--- src/rtl/irq_pending_latch_pkg.sv ---
// Shared constants and types for the interrupt pending latch front-end.
package irq_pkg;

  // Default number of request lines and the matching encoder index width.
  localparam int N_IRQ    = 8;
  localparam int IRQ_IDXW = $clog2(N_IRQ);

  // IDLE: waiting for an enabled pending bit; PRESENT: snapshot frozen on pend_out.
  typedef enum logic {
    IDLE    = 1'b0,
    PRESENT = 1'b1
  } irq_state_t;

endpackage

--- src/rtl/irq_pending_latch_if.sv ---
// Bundle of request, mask, handshake and status signals between the
// interrupt latch (slave) and the block driving / consuming it (master).
interface irq_pending_latch_if
  import irq_pkg::*;
#(
  parameter int N    = N_IRQ,
  parameter int IDXW = IRQ_IDXW
) ();

  logic [N-1:0]    irq_in;
  logic [N-1:0]    mask;
  logic            clr_all;
  logic            ack;
  logic [IDXW-1:0] ack_idx;
  logic [N-1:0]    pend_out;
  logic            irq_valid;
  logic [N-1:0]    pending_o;

  // Consumer / stimulus side.
  modport master (
    output irq_in,
    output mask,
    output clr_all,
    output ack,
    output ack_idx,
    input  pend_out,
    input  irq_valid,
    input  pending_o
  );

  // Latch side.
  modport slave (
    input  irq_in,
    input  mask,
    input  clr_all,
    input  ack,
    input  ack_idx,
    output pend_out,
    output irq_valid,
    output pending_o
  );

endinterface

--- src/rtl/irq_pending_latch_sync_2ff.sv ---
// Vector two-flop synchroniser for request lines that are asynchronous to clk.
// Each bit is synchronised independently; no cross-bit coherency is implied.
module sync_2ff #(
  parameter int W = 8
) (
  input  logic         clk,
  input  logic         rst_n,
  input  logic [W-1:0] d,
  output logic [W-1:0] q
);

  logic [W-1:0] meta_q;
  logic [W-1:0] meta_d;
  logic [W-1:0] sync_q;
  logic [W-1:0] sync_d;

  // Next values: shift the raw lines through the two stages.
  always_comb begin
    meta_d = d;
    sync_d = meta_q;
  end

  // Synchroniser stages, cleared asynchronously.
  always_ff @(posedge clk or negedge rst_n) begin
    if (!rst_n) begin
      meta_q <= '0;
      sync_q <= '0;
    end else begin
      meta_q <= meta_d;
      sync_q <= sync_d;
    end
  end

  assign q = sync_q;

endmodule

--- src/rtl/irq_pending_latch.sv ---
// Interrupt request front-end for an 8:3 priority encoder.
// Raw lines are synchronised, latched as pending bits (rising-edge or level
// mode), masked, and frozen into pend_out under a valid/ack handshake. The
// index returned on ack_idx clears the serviced pending bit in edge mode.
module irq_pending_latch
  import irq_pkg::*;
#(
  parameter int N         = N_IRQ,
  parameter int IDXW      = IRQ_IDXW,
  parameter bit EDGE_MODE = 1'b1
) (
  input  logic             clk,
  input  logic             rst_n,
  irq_pending_latch_if.slave bus
);

  logic [N-1:0] s1;
  logic [N-1:0] prev_q;
  logic [N-1:0] prev_d;
  logic [N-1:0] edge_det;
  logic [N-1:0] pending_q;
  logic [N-1:0] pending_d;
  logic [N-1:0] pend_out_q;
  logic [N-1:0] pend_out_d;
  logic         irq_valid_q;
  logic         irq_valid_d;
  irq_state_t   state_q;
  irq_state_t   state_d;

  logic [N-1:0] ack_sel;
  logic [N-1:0] ack_clr;
  logic         ack_take;
  logic [N-1:0] req;

  sync_2ff #(
    .W (N)
  ) u_sync (
    .clk   (clk),
    .rst_n (rst_n),
    .d     (bus.irq_in),
    .q     (s1)
  );

  // Rising-edge detect on the synchronised lines. prev always tracks s1, so a
  // flush also re-arms detection without producing an edge for held lines.
  always_comb begin
    prev_d   = s1;
    edge_det = s1 & ~prev_q;
  end

  // Decode the serviced index into a one-hot clear vector. An index at or
  // beyond N matches no line, and only bits actually presented may be
  // cleared, so a stray index completes the handshake without side effects.
  always_comb begin
    ack_sel = '0;
    for (int i = 0; i < N; i++) begin
      ack_sel[i] = (32'(bus.ack_idx) == 32'(i));
    end
    ack_take = (state_q == PRESENT) && bus.ack;
    ack_clr  = '0;
    if (ack_take && EDGE_MODE) begin
      ack_clr = ack_sel & pend_out_q;
    end
  end

  // Pending register update: flush first, then edge latch with set winning
  // over a same-cycle clear, or plain level follow.
  always_comb begin
    pending_d = pending_q;
    if (bus.clr_all) begin
      pending_d = '0;
    end else if (EDGE_MODE) begin
      pending_d = (pending_q & ~ack_clr) | edge_det;
    end else begin
      pending_d = s1;
    end
  end

  // Presentation FSM next state: snapshot enabled pending bits in IDLE, hold
  // them untouched in PRESENT until acknowledged. The mask only matters at
  // the moment of capture.
  always_comb begin
    req         = pending_q & bus.mask;
    state_d     = state_q;
    pend_out_d  = pend_out_q;
    irq_valid_d = irq_valid_q;
    if (bus.clr_all) begin
      state_d     = IDLE;
      pend_out_d  = '0;
      irq_valid_d = 1'b0;
    end else begin
      case (state_q)
        IDLE: begin
          if (|req) begin
            pend_out_d  = req;
            irq_valid_d = 1'b1;
            state_d     = PRESENT;
          end
        end
        PRESENT: begin
          if (bus.ack) begin
            irq_valid_d = 1'b0;
            state_d     = IDLE;
          end
        end
        default: begin
          irq_valid_d = 1'b0;
          state_d     = IDLE;
        end
      endcase
    end
  end

  // Edge-detect and pending state.
  always_ff @(posedge clk or negedge rst_n) begin
    if (!rst_n) begin
      prev_q    <= '0;
      pending_q <= '0;
    end else begin
      prev_q    <= prev_d;
      pending_q <= pending_d;
    end
  end

  // FSM state with registered snapshot and valid outputs.
  always_ff @(posedge clk or negedge rst_n) begin
    if (!rst_n) begin
      state_q     <= IDLE;
      pend_out_q  <= '0;
      irq_valid_q <= 1'b0;
    end else begin
      state_q     <= state_d;
      pend_out_q  <= pend_out_d;
      irq_valid_q <= irq_valid_d;
    end
  end

  assign bus.pend_out  = pend_out_q;
  assign bus.irq_valid = irq_valid_q;
  assign bus.pending_o = pending_q;

endmodule

--- src/flat_wrapper.sv ---
// flat-port wrapper written by rule: the top's interface ports become plain ports
module irq_pending_latch_flat import irq_pkg::*;
#(
  parameter int N         = N_IRQ,
  parameter int IDXW      = IRQ_IDXW,
  parameter bit EDGE_MODE = 1'b1
)
  (clk, rst_n, bus_irq_in, bus_mask, bus_clr_all, bus_ack, bus_ack_idx, bus_pend_out, bus_irq_valid, bus_pending_o);
  irq_pending_latch_if #(.N(N), .IDXW(IDXW)) bus_i ();
  input  logic clk;
  input  logic rst_n;
  input wire logic [$bits(bus_i.irq_in)-1:0] bus_irq_in;
  input wire logic [$bits(bus_i.mask)-1:0] bus_mask;
  input wire logic [$bits(bus_i.clr_all)-1:0] bus_clr_all;
  input wire logic [$bits(bus_i.ack)-1:0] bus_ack;
  input wire logic [$bits(bus_i.ack_idx)-1:0] bus_ack_idx;
  output wire logic [$bits(bus_i.pend_out)-1:0] bus_pend_out;
  output wire logic [$bits(bus_i.irq_valid)-1:0] bus_irq_valid;
  output wire logic [$bits(bus_i.pending_o)-1:0] bus_pending_o;
  assign bus_i.irq_in = bus_irq_in;
  assign bus_i.mask = bus_mask;
  assign bus_i.clr_all = bus_clr_all;
  assign bus_i.ack = bus_ack;
  assign bus_i.ack_idx = bus_ack_idx;
  assign bus_pend_out = bus_i.pend_out;
  assign bus_irq_valid = bus_i.irq_valid;
  assign bus_pending_o = bus_i.pending_o;
  irq_pending_latch #(.N(N), .IDXW(IDXW), .EDGE_MODE(EDGE_MODE)) u_core (.clk(clk), .rst_n(rst_n), .bus(bus_i));
endmodule
--- config.mk ---
export PLATFORM = ihp-sg13g2
export DESIGN_NAME = irq_pending_latch_flat
export DESIGN_NICKNAME = d
export VERILOG_FILES = /design/src/rtl/irq_pending_latch_pkg.sv /design/src/rtl/irq_pending_latch_if.sv /design/src/rtl/irq_pending_latch_sync_2ff.sv /design/src/rtl/irq_pending_latch.sv /design/src/flat_wrapper.sv
export SDC_FILE = /design/constraint.sdc
export NUM_CORES = 1
export LEC_CHECK = 0
export ABC_AREA = 1
export BUFFER_PORTS_ARGS = -buffer_cell sg13g2_buf_2
export CAP_MARGIN = 20
export CORE_UTILIZATION = 44
export CTS_BUF_LIST = sg13g2_buf_4 sg13g2_buf_8
export DETAILED_ROUTE_END_ITERATION = 16
export PLACE_DENSITY = 0.73
export SETUP_SLACK_MARGIN = 0.3
export SKIP_LAST_GASP = 1
export SYNTH_ARGS = -nofsm -noshare
export SYNTH_HDL_FRONTEND = slang
export SYNTH_SLANG_ARGS = --single-unit
--- constraint.sdc ---
create_clock -name clk -period 1.94 [get_ports clk]
set_input_delay 0.582 -clock clk [delete_from_list [all_inputs] [get_ports clk]]
set_output_delay 0.582 -clock clk [all_outputs]
set_load 0.005 [all_outputs]
==> flow_summary.toml, run 1 <==
[sta]
layout_worst_path_cycle_share_pct = 59.6
setup_total_negative_slack_ns = 0
rsz0062_at_grt = "false"
fmaxAchievable_mhz = 865
finalHoldViolCount = 0
timing.max_slew.rel_slack_pct = 90.6
fanout_violations = 0
period_needed_ns = 1.16
timing.final.ws_setup_ns = 0.784
clock-skew-final_ns = 0.00488
timing.final.max_slew_violations = 0
timing_worst_slew_pin_value_ns = 0.236
setup_violations = 0

[cts]
cts_max_path_buffers = 2
cts.hold.buffers_added = 0
insertion_delay_ns = 0.22
cts-htree-levels = 3
post_cts_resize_count = 0
cts_tree = "done"
post_cts_setup_buffers = 0
clkSlewWorstSetupHoldPaths_ns = 0.04
cts_made_buffers = 9
cts.root.buffer_cell = "buf_4"
clock_sinks = 42

[critical_path]
worst_path_most_repeated_cell = "nand2_2"
critical_path.top_delay_family = "simple AND/OR/NAND/NOR gates"
critical_path.n_buffers_inverters = 2
worst_ep_arrival_time_ns = 1.25
slowest_stage = "buf_1"
worstSetupEndpointType = "flip-flop"
critical-path-max-stage-delay_ns = 0.13
worst-path-max-fanout = 6
cp_data_required_time_ns = 2.04
critPathKind = "in -> reg"
startpoint_types = "input port"
path_cells = "buf_2, nand2_2, nand2_2, nor2_2, nand2_2, nand2_2, buf_1, nand3_1, nand2_1"

[floorplanning]
start_util_pct = 45.4
floorplan.core_area_um2 = 6400
total_number_of_placement_rows = 21
die_area_um2 = 13500
floorplan.tapcells = 0
die_width_um = 116
floorplan.die.height_um = 116
num_io_pins = 40

[placed_design]
place_hpwl_um = 3800
port-buffer-count = 39
detailedPlace.worstSlack_ns = 0.557
finalWeightedCongestion = 0.514

[synthesis]
post_synth_and_or_nand_nor_area_fraction_pct = 21.1
yosysWarningCount = 1
sequential_cell_area_fraction_in_the_yosys_report_pct = 70.7
combined_area_of_all_synthesized_cells_um2 = 2910
yosysUniqueCellTypes = 14
share_of_the_synthesized_area_in_compound_gates_ao_oa_aoi_oai_pct = 4.37
post_synth_xor_area_fraction_pct = 0
synth_comb_area_leader = "simple AND/OR/NAND/NOR gates"
postSynthRegisterBits = 42
syn_nets = 162
yosys-mux-area-fraction_pct = 0
syn-instance-count = 139
synth.avg_cell_area_um2 = 20.9

[run]
cap_violations = 0

[global_routing]
global_route.overflow_total = 0
global_route.usage.total_pct = 5.28
grt_max_degree = 9
antenna_found_initial = 0
grt_first_pass_wirelength_um = 7730
grt_pass1_vias = 1193

[power]
leakage_power_of_the_design_nw = 198
vdd.ir_drop.worst_uv = 2930
power_density_nw_per_um2 = 482

[drt]
detail_route.drc_violations = 0
detailed_router_iteration_count_before_antenna_repair = 4
dr_total_vias = 1144
drt_first_iter_violations = 43
wl_per_cell_um = 23.5
route.final.wire_length_um = 4790
antenna_left = 0
detail_route.vias_per_cell = 5.61

[layout]
fin_nets = 223
share_of_post_route_cells_with_drive_strength_above_1_pct = 31.9
fillCellCount = 361
num_antenna_cells = 0
area_growth_syn_to_layout_pct = 20.3

[status]
status = "complete, no violations"

[hold_path]
min-delay-path-class = "reg -> reg"
[cells in the mapped netlist]
library cell | count | area (µm²)
a21oi_1 | 9 | 81.6
buf_2 | 3 | 27.2
dfrbpq_1 | 42 | 2060
inv_1 | 14 | 76.2
inv_2 | 1 | 7.26
nand2_1 | 15 | 109
nand2_2 | 13 | 142
nand2b_1 | 8 | 72.6
nand3_1 | 13 | 118
nand4_1 | 11 | 120
nor2_1 | 2 | 14.5
nor2_2 | 2 | 21.8
nor3_2 | 1 | 16.3
o21ai_1 | 5 | 45.4
[cells by family (layout without fill, tap and decap cells)]
group	Yosys count	in the layout
compound gates	14	14
buf+inv	18	83
flops	42	42
simple gates	65	65
[metal layers]
layer,vias up,wire [µm],global-route usage (%),share of wire (%)
Metal1,621,-,-,-
Metal2,493,2580,14.2,54
Metal3,30,2060,7.78,43
Metal4,0,151,0,3.2
Metal5,-,0,0,0
[cells in the final DEF (no fill, tap or decap), drive strengths merged]
cell,netlist,final
a21oi,9,9
nand2,28,28
o21ai,5,5
nand3,13,13
nor2,4,4
inv,15,21
nand2b,8,8
buf,3,62
nand4,11,11
dfrbpq,42,42
nor3,1,1
[through the flow]
step | std cells | util (%) | area (µm²) | total power [mW] | hold slack (ns)
floorplan | 139 | - | 2910 | 1.27 | 0.184
global placement | 189 | 52.1 | 3340 | 1.33 | 0.184
detailed placement | 189 | 52.1 | 3340 | 1.34 | 0.184
CTS | 204 | 54.7 | 3500 | 1.70 | 0.196
global route | 204 | 54.7 | 3500 | 1.75 | 0.199
finish | 204 | 54.7 | 3500 | 1.69 | 0.195
[area by class of cell]
type	count	area (µm²)	share of cell area, %
flip-flops and latches	42	2060	58.8
clock buffers	9	131	3.73
repair buffers	53	455	13.0
multi-input cells	79	740	21.2
inverters	15	83.5	2.38
clock inverters	6	32.7	0.933
[where the power goes]
group / internal, mW / switching [mW] / total (mW)
clock network: 0.179 / 0.184 / 0.364
registers: 1.20 / 0.0154 / 1.22
logic: 0.0439 / 0.0629 / 0.107
[worst paths after layout]
path                                                        start                                  to  slack (ns)  depth (start not counted)
worst max-delay path                                  bus_mask[0]  u_core.bus.pend_out[0]$_DFFE_PN0P_        0.78                          9
worst max register to register  u_core.bus.pending_o[0]$_DFF_PN0_  u_core.bus.pend_out[0]$_DFFE_PN0P_        0.99                          8
worst min register to register  u_core.u_sync.meta_q[7]$_DFF_PN0_        u_core.u_sync.q[7]$_DFF_PN0_        0.20                          0
min in group asynchronous                                   rst_n   u_core.u_sync.meta_q[2]$_DFF_PN0_        0.58                          1
worst min-delay path            u_core.u_sync.meta_q[7]$_DFF_PN0_        u_core.u_sync.q[7]$_DFF_PN0_        0.20                          0
max in group asynchronous                                   rst_n        u_core.u_sync.q[0]$_DFF_PN0_        0.83                          3
[worst reg2reg max path: cells and delay by family, from the launching register on]
family        cells  stage delay (ns)
buf+inv           1             0.13
flops             1             0.21
simple gates      7             0.48
[registers in the layout (all words and copies together), names as in the netlist]
register	cells
u_core.u_sync.q	8
u_core.state_q	1
u_core.prev_q	8
u_core.bus.pending_o	8
u_core.u_sync.meta_q	8
u_core.bus.pend_out	8
u_core.bus.irq_valid	1
Note: power is estimated with default switching activity, not from simulation.
==> run 2: changes to the inputs <==
PLACE_DENSITY = 0.76   (was 0.73)
clock period = 1 ns   (was 1.94 ns; I/O delays follow)
==> flow_summary.toml, run 2 (synthesis gave the netlist of run 1 again) <==
[global_routing]
global_route.usage.total_pct = 5.81
grt_first_pass_wirelength_um = 8520
global_route.overflow_total = 0
antenna_found_initial = 0
grt_pass1_vias = 1304
grt_max_degree = 9

[sta]
period_needed_ns = 0.849
timing_worst_slew_pin_value_ns = 0.208
fanout_violations = 0
timing.max_slew.rel_slack_pct = 91.7
fmaxAchievable_mhz = 1180
clock-skew-final_ns = 0.00704
setup_violations = 0
finalHoldViolCount = 0
final.hold.worst_slack_ns = 0.156
timing.final.max_slew_violations = 0
layout_worst_path_cycle_share_pct = 84.9
timing.final.ws_setup_ns = 0.151
setup_total_negative_slack_ns = 0
rsz0062_at_grt = "true"

[critical_path]
worst-path-max-fanout = 3
critPathKind = "reg -> reg"
reg2reg_from = "u_core.bus.pending_o[6]$_DFF_PN0_"
worstSetupEndpointType = "flip-flop"
startpoint_types = "flip-flop"
r2r-end = "u_core.bus.pend_out[7]$_DFFE_PN0P_"
r2r_cells = 8
worst_ep_arrival_time_ns = 0.96
cp_data_required_time_ns = 1.11
worst-r2r-setup-slack_ns = 0.15

[cts]
clock_sinks = 42
cts_max_path_buffers = 2
cts-htree-levels = 3
cts.hold.buffers_added = 0
cts_tree = "done"
clkSlewWorstSetupHoldPaths_ns = 0.04
cts_made_buffers = 9
insertion_delay_ns = 0.23
cts.root.buffer_cell = "buf_4"

[power]
power_density_nw_per_um2 = 888
net_switching_power_of_the_design_mw = 0.559
combPwrFrac_pct = 8.8
power_switching_share_pct = 16.4
vdd.ir_drop.worst_uv = 6020
leakage_power_of_the_design_nw = 184
share_of_power_burned_in_the_clock_network_pct = 21.4
p_seq_share_pct = 69.8
internal_power_contribution_mw = 2.84

[drt]
drt-metal2-wl_um = 2940
dr_total_vias = 1286
drt_first_iter_violations = 44
detailed_router_iteration_count_before_antenna_repair = 4
detail_route.vias_per_cell = 5.54
antenna_left = 0
dr_wl_metal4_um = 264
route.final.wire_length_um = 5390
dr.max_layer_used = "Metal5"
wl_per_cell_um = 23.2
detail_route.drc_violations = 0
metal3RoutedLength_um = 2180

[floorplanning]
floorplan.tapcells = 0
total_number_of_placement_rows = 21
floorplan.core_area_um2 = 6400
floorplan.die.height_um = 116
num_io_pins = 40
die_width_um = 116
start_util_pct = 45.4
die_area_um2 = 13500

[status]
status = "complete, no violations"

[placed_design]
finalWeightedCongestion = 0.533
place_hpwl_um = 3850
port-buffer-count = 39
detailedPlace.worstSlack_ns = 0.0126

[hold_path]
whs_path_depth = 1
holdCritStartpoint = "bus_irq_in[6]"
timing.hold.worst_endpoint = "u_core.u_sync.meta_q[6]$_DFF_PN0_"
min-delay-path-class = "in -> reg"

[layout]
fin_nets = 251
layout.cells.most_common = "buf_2"
final_cell_mix = "43 x buf_2, 34 x buf_1, 25 x dfrbpq_1"
share_of_post_route_cells_with_drive_strength_above_1_pct = 40.9
multi_input_area_um2 = 753
fillCellCount = 341
area_growth_syn_to_layout_pct = 31.5
num_antenna_cells = 0
storage_cell_area_um2 = 2090

[run]
cap_violations = 0
==> run 2: changes by cell type in the layout (fill, tap and decap cells not counted), moves of 2 or more <==
cell,change
inv_4,+3
buf_1,+20
buf_8,+3
dfrbpq_1,-17
dfrbpq_2,+17
buf_2,+4
inv_1,-2
==> run 2: critical path, cell delays in order (launching register included) <==
cell	delay [ns]
dfrbpq_2	0.20
nand2_2	0.05
nand2_2	0.06
nor2_2	0.05
nand2_2	0.09
nand2_2	0.08
buf_1	0.09
nand3_1	0.08
nand2_1	0.04
==> run 2: through the flow <==
step	cell area [µm²]	total power [mW]	instances	util [%]
floorplan	2940	2.48	139	-
global placement	3380	2.60	191	52.8
detailed placement	3380	2.61	191	52.8
CTS	3760	3.38	226	58.7
global route	3820	3.53	232	59.8
finish	3820	3.40	232	59.8
==> run 2: worst max path at each step <==
stage	to	slack [ns]	cells after the start	start
floorplan	u_core.bus.pend_out[0]$_DFFE_PN0P_	0.13	7	bus_mask[1]
global placement	u_core.bus.pend_out[6]$_DFFE_PN0P_	0.04	9	bus_mask[3]
detailed placement	u_core.bus.pend_out[5]$_DFFE_PN0P_	0.01	9	bus_mask[4]
CTS	bus_pending_o[4]	0.18	1	u_core.bus.pending_o[4]$_DFF_PN0_
global route	u_core.bus.pend_out[2]$_DFFE_PN0P_	0.10	8	u_core.bus.pending_o[6]$_DFF_PN0_
finish	u_core.bus.pend_out[7]$_DFFE_PN0P_	0.15	8	u_core.bus.pending_o[6]$_DFF_PN0_
==> run 2: layout make-up <==
cell class | instances | area share [%]
repair buffers | 81 | 18.9
flip-flops and latches | 42 | 54.6
clock buffers | 9 | 3.42
inverters | 15 | 2.56
multi-input cells | 79 | 19.7
clock inverters | 6 | 0.854
==> run 2: power groups by stage <==
stage / Combinational, mW / Sequential [mW] / Clock, mW
floorplan: 0.0962 / 2.38 / 0
global placement: 0.218 / 2.38 / 0
detailed placement: 0.227 / 2.39 / 0
CTS: 0.272 / 2.37 / 0.744
global route: 0.325 / 2.38 / 0.830
finish: 0.298 / 2.37 / 0.728
==> run 2: what timing repair did <==
| action | 4_1_cts | 5_1_grt |
|---|---|---|
| gates resized for setup | 23 | 4 |
| setup endpoints to repair | 35 | 35 |
| pin swaps | 6 | 10 |
| setup buffers | 20 | 6 |
| gates cloned | 0 | 0 |
==> run 2: layer usage <==
metal   up-vias  GRT usage, %
Metal1      676             -
Metal2      562          15.8
Metal3       45          8.30
Metal4        3         0.140
Metal5        -             0
==> run 3: changes to the inputs <==
PLACE_DENSITY = 0.73   (was 0.76)
clock period = 0.8 ns   (was 1 ns; I/O delays follow)
==> flow_summary.toml, run 3 (synthesis gave the netlist of run 1 again) <==
[cts]
cts_tree = "done"
cts.root.buffer_cell = "buf_4"
insertion_delay_ns = 0.23
cts.hold.buffers_added = 0
cts_made_buffers = 9
cts-htree-levels = 3
clkSlewWorstSetupHoldPaths_ns = 0.05
clock_sinks = 42
cts_max_path_buffers = 2

[critical_path]
critical_path.n_buffers_inverters = 2
slowest_stage = "dfrbpq_2"
path_cells = "nand2_2, nand2_2, nor2_2, nand2_2, buf_1, buf_8, nand4_1, nand2_1"
startpoint_types = "flip-flop"
reg2reg_from = "u_core.bus.pending_o[4]$_DFF_PN0_"
cp_data_required_time_ns = 0.91
critPathKind = "reg -> reg"
r2r_cells = 8
critical-path-max-stage-delay_ns = 0.22
worstSetupEndpointType = "flip-flop"
worst_path_most_repeated_cell = "nand2_2"
worst-path-max-fanout = 5
worst-r2r-setup-slack_ns = -0.05
r2r-end = "u_core.bus.pend_out[4]$_DFFE_PN0P_"
critical_path.top_delay_family = "simple AND/OR/NAND/NOR gates"
worst_ep_arrival_time_ns = 0.96

[hold_path]
holdCritStartpoint = "bus_irq_in[0]"
timing.hold.worst_endpoint = "u_core.u_sync.meta_q[0]$_DFF_PN0_"
min-delay-path-class = "in -> reg"
whs_path_depth = 1

[status]
violations = "negative setup slack"
status = "finished with violations"

[floorplanning]
start_util_pct = 45.4
num_io_pins = 40
floorplan.core_area_um2 = 6400
die_area_um2 = 13500
floorplan.die.height_um = 116
die_width_um = 116
floorplan.tapcells = 0
total_number_of_placement_rows = 21

[placed_design]
place_hpwl_um = 4140
finalWeightedCongestion = 0.535
detailedPlace.worstSlack_ns = -0.133
port-buffer-count = 39
postPlaceCellArea_um2 = 3550

[drt]
dr_total_vias = 1378
detailed_router_iteration_count_before_antenna_repair = 4
antenna_left = 0
detail_route.drc_violations = 0
route.final.wire_length_um = 5840
detail_route.vias_per_cell = 5.62
wl_per_cell_um = 23.8
drt_first_iter_violations = 103

[sta]
timing.max_slew.rel_slack_pct = 93.1
finalHoldViolCount = 0
setup_total_negative_slack_ns = -0.436
period_needed_ns = 0.853
clock-skew-final_ns = 0.00723
rsz0062_at_grt = "true"
timing.final.max_slew_violations = 0
layout_worst_path_cycle_share_pct = 107
timing_worst_slew_pin_value_ns = 0.174
fmaxAchievable_mhz = 1170
setup_violations = 16
timing.final.ws_setup_ns = -0.0531
fanout_violations = 0

[layout]
layout.core_utilization_pct = 63.4
final_cell_mix = "45 x buf_2, 35 x buf_1, 25 x dfrbpq_1"
share_of_post_route_cells_with_drive_strength_above_1_pct = 43.3
layout.cells.most_common = "buf_2"
num_antenna_cells = 0
post-route-cell-area_um2 = 4060
area_growth_syn_to_layout_pct = 39.6
fin_nets = 264

[global_routing]
global_route.usage.total_pct = 6.02
grt_first_pass_wirelength_um = 8770
grt_max_degree = 9
grt_pass1_vias = 1291
global_route.overflow_total = 0
antenna_found_initial = 0

[power]
vdd.ir_drop.worst_uv = 5230
leakage_power_of_the_design_nw = 179
power_density_nw_per_um2 = 1070
p_total_mw = 4.33

[run]
cap_violations = 0
-- run 3: changes by cell type in the layout (fill, tap and decap cells not counted), sizes merged --
cell  previous run  this run
buf             90       103
-- run 3: through the flow --
step	hold WS [ns]	instances
floorplan	0.184	139
global placement	0.184	208
detailed placement	0.185	208
CTS	0.0918	240
global route	0.0739	245
finish	0.102	245
-- run 3: final cells by class --
class                           instances  area (µm²)
Sequential cell                        42        2090
Timing Repair Buffer                   94         965
Clock buffer                            9         131
Clock inverter                          6        32.7
Inverter                               15        94.3
Multi-Input combinational cell         79         749
Fill cell                             308        2340
-- run 3: report_power, final --
| part | internal, mW | total, mW | switching, mW |
|---|---|---|---|
| registers | 2.93 | 2.96 | 0.0326 |
| logic | 0.236 | 0.444 | 0.208 |
| clock network | 0.436 | 0.920 | 0.484 |
-- run 3: worst max path at each step --
stage / slack, ns / start / to / depth (start not counted)
5_1_grt: -0.10 / u_core.bus.pending_o[3]$_DFF_PN0_ / u_core.bus.pend_out[4]$_DFFE_PN0P_ / 8
2_1_floorplan: -0.007 / bus_mask[1] / u_core.bus.pend_out[0]$_DFFE_PN0P_ / 7
3_3_place_gp: -0.10 / bus_mask[1] / u_core.bus.pend_out[7]$_DFFE_PN0P_ / 9
6_report: -0.05 / u_core.bus.pending_o[4]$_DFF_PN0_ / u_core.bus.pend_out[4]$_DFFE_PN0P_ / 8
3_5_place_dp: -0.13 / bus_mask[1] / u_core.bus.pend_out[1]$_DFFE_PN0P_ / 9
4_1_cts: -0.03 / u_core.bus.pending_o[0]$_DFF_PN0_ / bus_pending_o[0] / 2
-- run 3: repair_timing --
item	4_1_cts	5_1_grt
pin swaps	10	10
gates resized for setup	21	14
endpoints found under the setup margin	35	35
hold endpoints to repair	0	0
setup buffers	17	5
-- run 3: layer usage --
metal / part of all wire, % / up-vias / track usage (%) / routed length, µm
Metal1: - / 705 / - / -
Metal2: 55 / 608 / 17.3 / 3210
Metal3: 38 / 65 / 8.06 / 2230
Metal4: 6.8 / 0 / 0 / 395
Metal5: 0 / - / 0 / 0
-- run 3: worst register-to-register path, delay by kind of cell (launching register included) --
| family | cells | stage delay [ns] |
|---|---|---|
| AND/OR/NAND/NOR | 6 | 0.35 |
| flip-flops | 1 | 0.22 |
| buffers and inverters | 2 | 0.17 |
